[config.mk]
export PLATFORM = asap7
export DESIGN_NAME = seq_divider_8x4
export DESIGN_NICKNAME = d
export VERILOG_FILES = /design/src/rtl/divider_pkg.sv /design/src/rtl/seq_divider_8x4.sv
export SDC_FILE = /design/constraint.sdc
export NUM_CORES = 1
export LEC_CHECK = 0
export ABC_AREA = 1
export BUFFER_PORTS_ARGS = -buffer_cell BUFx2_ASAP7_75t_R
export CAP_MARGIN = 30
export CORE_MARGIN = 1.2
export CORE_UTILIZATION = 39
export CORNER = TC
export CTS_CLUSTER_DIAMETER = 10
export CTS_CLUSTER_SIZE = 16
export DETAILED_ROUTE_END_ITERATION = 10
export MAX_ROUTING_LAYER = M5
export PLACE_DENSITY_LB_ADDON = 0.15
export SLEW_MARGIN = 0
export SYNTH_ARGS = -nofsm -noshare
export SYNTH_HDL_FRONTEND = slang
export SYNTH_SLANG_ARGS = --single-unit
[constraint.sdc]
# times in ps, capacitances in fF
create_clock -name clk -period 280 [get_ports clk]
set_input_delay 28 -clock clk [delete_from_list [all_inputs] [get_ports clk]]
set_output_delay 28 -clock clk [all_outputs]
set_load 2 [all_outputs]
[src/rtl/divider_pkg.sv]
// Shared definitions for the sequential restoring divider.
// Default operand widths, FSM state encoding and counter width.
package divider_pkg;

    localparam int DW_DEF = 8;
    localparam int VW_DEF = 4;
    localparam int CNT_W  = $clog2(DW_DEF);

    typedef enum logic {
        IDLE = 1'b0,
        RUN  = 1'b1
    } state_t;

endpackage

[src/rtl/seq_divider_8x4.sv]
// Purpose: unsigned restoring divider, DW-bit dividend by VW-bit divisor, one quotient bit per clock.
// Latency: done pulses DW cycles after the accepting edge; 1 cycle for a zero divisor.
// Backpressure: start is only sampled in IDLE; start and operand changes while busy are ignored.
module seq_divider_8x4
    import divider_pkg::*;
#(
    parameter int DW = DW_DEF,
    parameter int VW = VW_DEF
) (
    input  logic          clk,
    input  logic          rst_n,
    input  logic          start,
    input  logic [DW-1:0] dividend,
    input  logic [VW-1:0] divisor,
    output logic          busy,
    output logic          done,
    output logic [DW-1:0] quotient,
    output logic [VW-1:0] remainder,
    output logic          div_by_zero
);

    // Never narrower than the package default so DW=1 still gets a usable counter.
    localparam int CW = ($clog2(DW) > CNT_W) ? $clog2(DW) : CNT_W;

    state_t          state, state_nxt;
    logic [DW-1:0]   shreg;
    logic [VW:0]     rem;
    logic [VW-1:0]   dvsr;
    logic [CW-1:0]   cnt;

    logic            accept;
    logic            finish;
    logic            zero_div;

    logic [VW:0]     shifted;
    logic [VW+1:0]   trial_w;
    logic            q_bit;
    logic [VW:0]     rem_nxt;
    logic [DW:0]     shreg_ext;
    logic [DW-1:0]   shreg_nxt;

    // A set rem MSB means the shifted value exceeds any divisor, so subtraction always succeeds.
    always_comb begin
        shifted   = {rem[VW-1:0], shreg[DW-1]};
        trial_w   = {1'b0, shifted} - {2'b00, dvsr};
        q_bit     = rem[VW] | ~trial_w[VW+1];
        rem_nxt   = q_bit ? trial_w[VW:0] : shifted;
        shreg_ext = {shreg, q_bit};
        shreg_nxt = shreg_ext[DW-1:0];
    end

    always_ff @(posedge clk or negedge rst_n) begin
        if (!rst_n) begin
            state <= IDLE;
        end else begin
            state <= state_nxt;
        end
    end

    always_comb begin
        state_nxt = state;
        accept    = 1'b0;
        finish    = 1'b0;
        zero_div  = 1'b0;
        case (state)
            IDLE: begin
                if (start) begin
                    if (divisor == '0) begin
                        zero_div = 1'b1;
                    end else begin
                        accept    = 1'b1;
                        state_nxt = RUN;
                    end
                end
            end
            RUN: begin
                if (cnt == '0) begin
                    finish    = 1'b1;
                    state_nxt = IDLE;
                end
            end
            default: state_nxt = IDLE;
        endcase
    end

    assign busy = (state == RUN);

    always_ff @(posedge clk or negedge rst_n) begin
        if (!rst_n) begin
            shreg       <= '0;
            rem         <= '0;
            dvsr        <= '0;
            cnt         <= '0;
            done        <= 1'b0;
            quotient    <= '0;
            remainder   <= '0;
            div_by_zero <= 1'b0;
        end else begin
            done <= finish | zero_div;
            if (accept) begin
                shreg <= dividend;
                dvsr  <= divisor;
                rem   <= '0;
                cnt   <= CW'(DW - 1);
            end else if (state == RUN) begin
                shreg <= shreg_nxt;
                rem   <= rem_nxt;
                cnt   <= cnt - 1'b1;
            end
            if (finish) begin
                quotient    <= shreg_nxt;
                remainder   <= rem_nxt[VW-1:0];
                div_by_zero <= 1'b0;
            end else if (zero_div) begin
                quotient    <= '1;
                remainder   <= '1;
                div_by_zero <= 1'b1;
            end
        end
    end

endmodule
==> summary.txt <==
Outcome
  • Status: completed

Synth
  • Synth top area cells: DFFASRHQNx1 (47%), AOI22x1 (8.4%), NAND2x1 (6.9%), INVx1 (5.6%), OAI21x1 (5.4%)
  • Synth cell types: 24
  • Ys Warns: 1
  • Seq/Total Area, Yosys: 47.5%
  • Cell taking the most area after synthesis: DFFASRHQNx1
  • Adder-cell share of the synthesized area: 0.731%
  • Syn_area_per_cell: 0.145 µm²
  • Main combinational cell family by area after synthesis: compound AO/OA/AOI/OAI gates
  • Cells after Synth: 193
  • Compound-Gate Fraction of Synth Area: 20.8%
  • Post-synthesis xor/xnor area fraction: 2.87%
  • Synth Register Bits: 35
  • Simple-gate share of the synthesized area: 18.4%
  • Yosys top cell area share: 47.5%
  • Post-Syn Area: 27.9 µm²

Detailed routing
  • Initial DRT Pass Iterations: 3
  • DRT iter0 DRCs: 32
  • Total number of vias: 1823
  • Routed len/inst: 1.44 µm
  • Residual DRC: 0
  • DRT Wirelength: 494 µm
  • Antenna Nets Post-Route: 0
  • Number of vias per cell: 5.33

Timing
  • Fmax: 3760 MHz
  • Setup Viol. Count Final: 0
  • Final hold vios: 0
  • Period utilization: 95.1%
  • Slew HR: 50.9%
  • Final hold slack: 3.59 ps
  • Final worst setup slack: 13.8 ps
  • Slew Viols, Final: 0
  • Worst-Margin Slew: 157 ps
  • RSZ-0062 raised after global routing: no
  • Final setup skew: 5.60 ps
  • Post-route minimum period: 266 ps
  • Sum Neg Setup Slack: 0 ps

Global route
  • Largest net degree at the start of global routing: 36
  • First-pass GRT wire length: 841 µm
  • Vias in the first global route: 1748
  • Total gr overflow: 0
  • GRT Total Usage: 7.07%

Cells and area
  • Fillers: 383
  • Share of cells above drive strength 1: 30.9%
  • Area grow syn2layout: 25.9%
  • Fin nets: 297
  • Commonest cells after routing, fill and taps aside: BUFx2 (52), INVx1 (35), DFFASRHQNx1 (35), TIEHIx1 (35), NAND2x1 (22)
  • Most common cell after layout, fill and taps aside: BUFx2
  • ANT cells: 0

Clock network
  • TritonCTS Sinks: 35
  • Clock root cell: BUFx2
  • CTS tree: built
  • Clk buf depth: 2
  • Clk Latency, worst-skew pair: 55 ps
  • Clk slew on worst S/H paths: 38 ps
  • H-tree levels: 2
  • Postcts setup bufs: 0
  • Total clock buffers created by CTS: 5

Power and ir drop
  • Power density over the cells: 26400 nW/µm²
  • Max VDD drop: 4.92 mV
  • Leak: 22.3 nW

Floorplanning
  • Initial cell density of the core: 41.2%
  • Rows: 30
  • Die Y: 10.9 µm
  • Core area: 67.8 µm²
  • # IOs: 30
  • Die Width: 10.9 µm
  • Die ar.: 118 µm²

Flow run
  • Max-cap viol count: 0

Place
  • Routability cong.: 0.536
  • Port bufs: 29
  • Setup WS pre-CTS: 18.1 ps
  • HPWL after detailed placement: 379 µm

Worst setup path
  • Crit path max-delay cell type: DFFASRHQNx1
  • Startpoint types: flip-flop
  • Critical path type: reg -> reg
  • CP Data Arrival Time: 302 ps
  • R2R Path Start: dvsr[0]
  • Worst Path Required: 316 ps
  • Crit Path Max Fanout: 3
  • R2R Setup Slk: 14 ps
  • CP max stage delay: 69 ps
  • CP endpoint kind: flip-flop
  • RR Endpoint: rem[2]
  • R2R depth: 8
  • Most Frequent Cell on Critical Path: NAND2x1
  • Crit-path cells: INVx1, NAND2x1, INVx1, FAx1, XNOR2x2, NAND2x1, NAND2x1, OAI21x1

Worst hold path
  • Worst Hold End: shreg[7]
  • Hold Path Class: in -> reg
  • Worst hold path stage count: 4
  • HP Start: dividend[7]
==> critical path, delay by kind of cell (launching register included) <==
kind,cells,cell delay [ps]
adders and majority gates,1,33
AOI/OAI and AO/OA,1,13
DFF,1,69
buffers and inverters,2,37
and+or+nand+nor,3,49
xor gates and xnor gates,1,46
==> how the worst max path moves through the flow <==
stage	start	to	slack [ps]	cells past startpoint
global placement	rem[0]	rem[0]	19	7
global route	dvsr[0]	rem[2]	0.4	8
finish	dvsr[0]	rem[2]	14	8
floorplan	shreg[7]	rem[2]	27	8
CTS	busy	busy	4	4
detailed placement	dvsr[0]	remainder[2]	18	8
==> report_power, final <==
group	internal (mW)	total, mW	switching [mW]
clock network	0.0246	0.0829	0.0583
logic	0.230	0.528	0.298
registers	0.252	0.318	0.0652
total	0.507	0.928	0.421
==> Yosys cell counts (all sizes together) <==
library cell	count
INV	42
DFFASRHQN	35
NAND2	23
AOI22	16
OAI21	13
AO21	12
NOR2	11
AND2	8
AND3	8
AOI21	7
BUF	6
OR3	4
XNOR2	4
FA	1
OA21	1
TIEHI	1
XOR2	1
==> flip-flops by register name, indices dropped and copies added, names as in the netlist <==
name,count
quotient,8
cnt,3
div_by_zero,1
rem,5
done,1
remainder,4
busy,1
dvsr,4
shreg,8
==> what timing repair did <==
action,in CTS,in global routing
endpoints found under the setup margin,0,1
resized for setup,0,2
hold buffers,13,5
endpoints found under the hold margin,37,5
==> logic make-up (layout without fill, tap and decap cells) <==
logic type,Yosys count,after routing
DFF,35,35
and+or+nand+nor,54,54
AOI/OAI and AO/OA,49,49
xor gates and xnor gates,5,5
buffers and inverters,48,103
other,1,35
adders and majority gates,1,1
==> metrics by stage <==
stage	power (mW)	instance area, µm²	util, %	std cells
2_1_floorplan	0.771	29.4	-	227
3_3_place_gp	0.849	33.2	48.9	316
3_5_place_dp	0.852	33.2	48.9	316
4_1_cts	0.935	34.8	51.3	337
5_1_grt	0.974	35.2	51.9	342
6_report	0.928	35.2	51.9	342
==> routing by layer <==
layer  share of wire [%]  track usage, %  routed length, µm
M2                    42            12.4                209
M3                    49            10.4                240
M7                     0               -                  0
M4                   5.1            1.89                 25
M5                   3.6            1.79                 18
M6                     0               -                  0
==> final cells by class <==
type                       instances  area [µm²]  share of cell area (%)
timing repair buffer              53        4.04                    11.5
sequential                        35        13.3                    37.7
tie                               35        1.53                    4.35
clock inverter                     3       0.292                   0.829
tap                               60        1.75                    4.97
multi-input combinational        109        12.0                    34.0
inverter                          42        1.98                    5.64
clock buffer                       5       0.365                    1.04
Note: power is estimated with default switching activity, not from simulation.
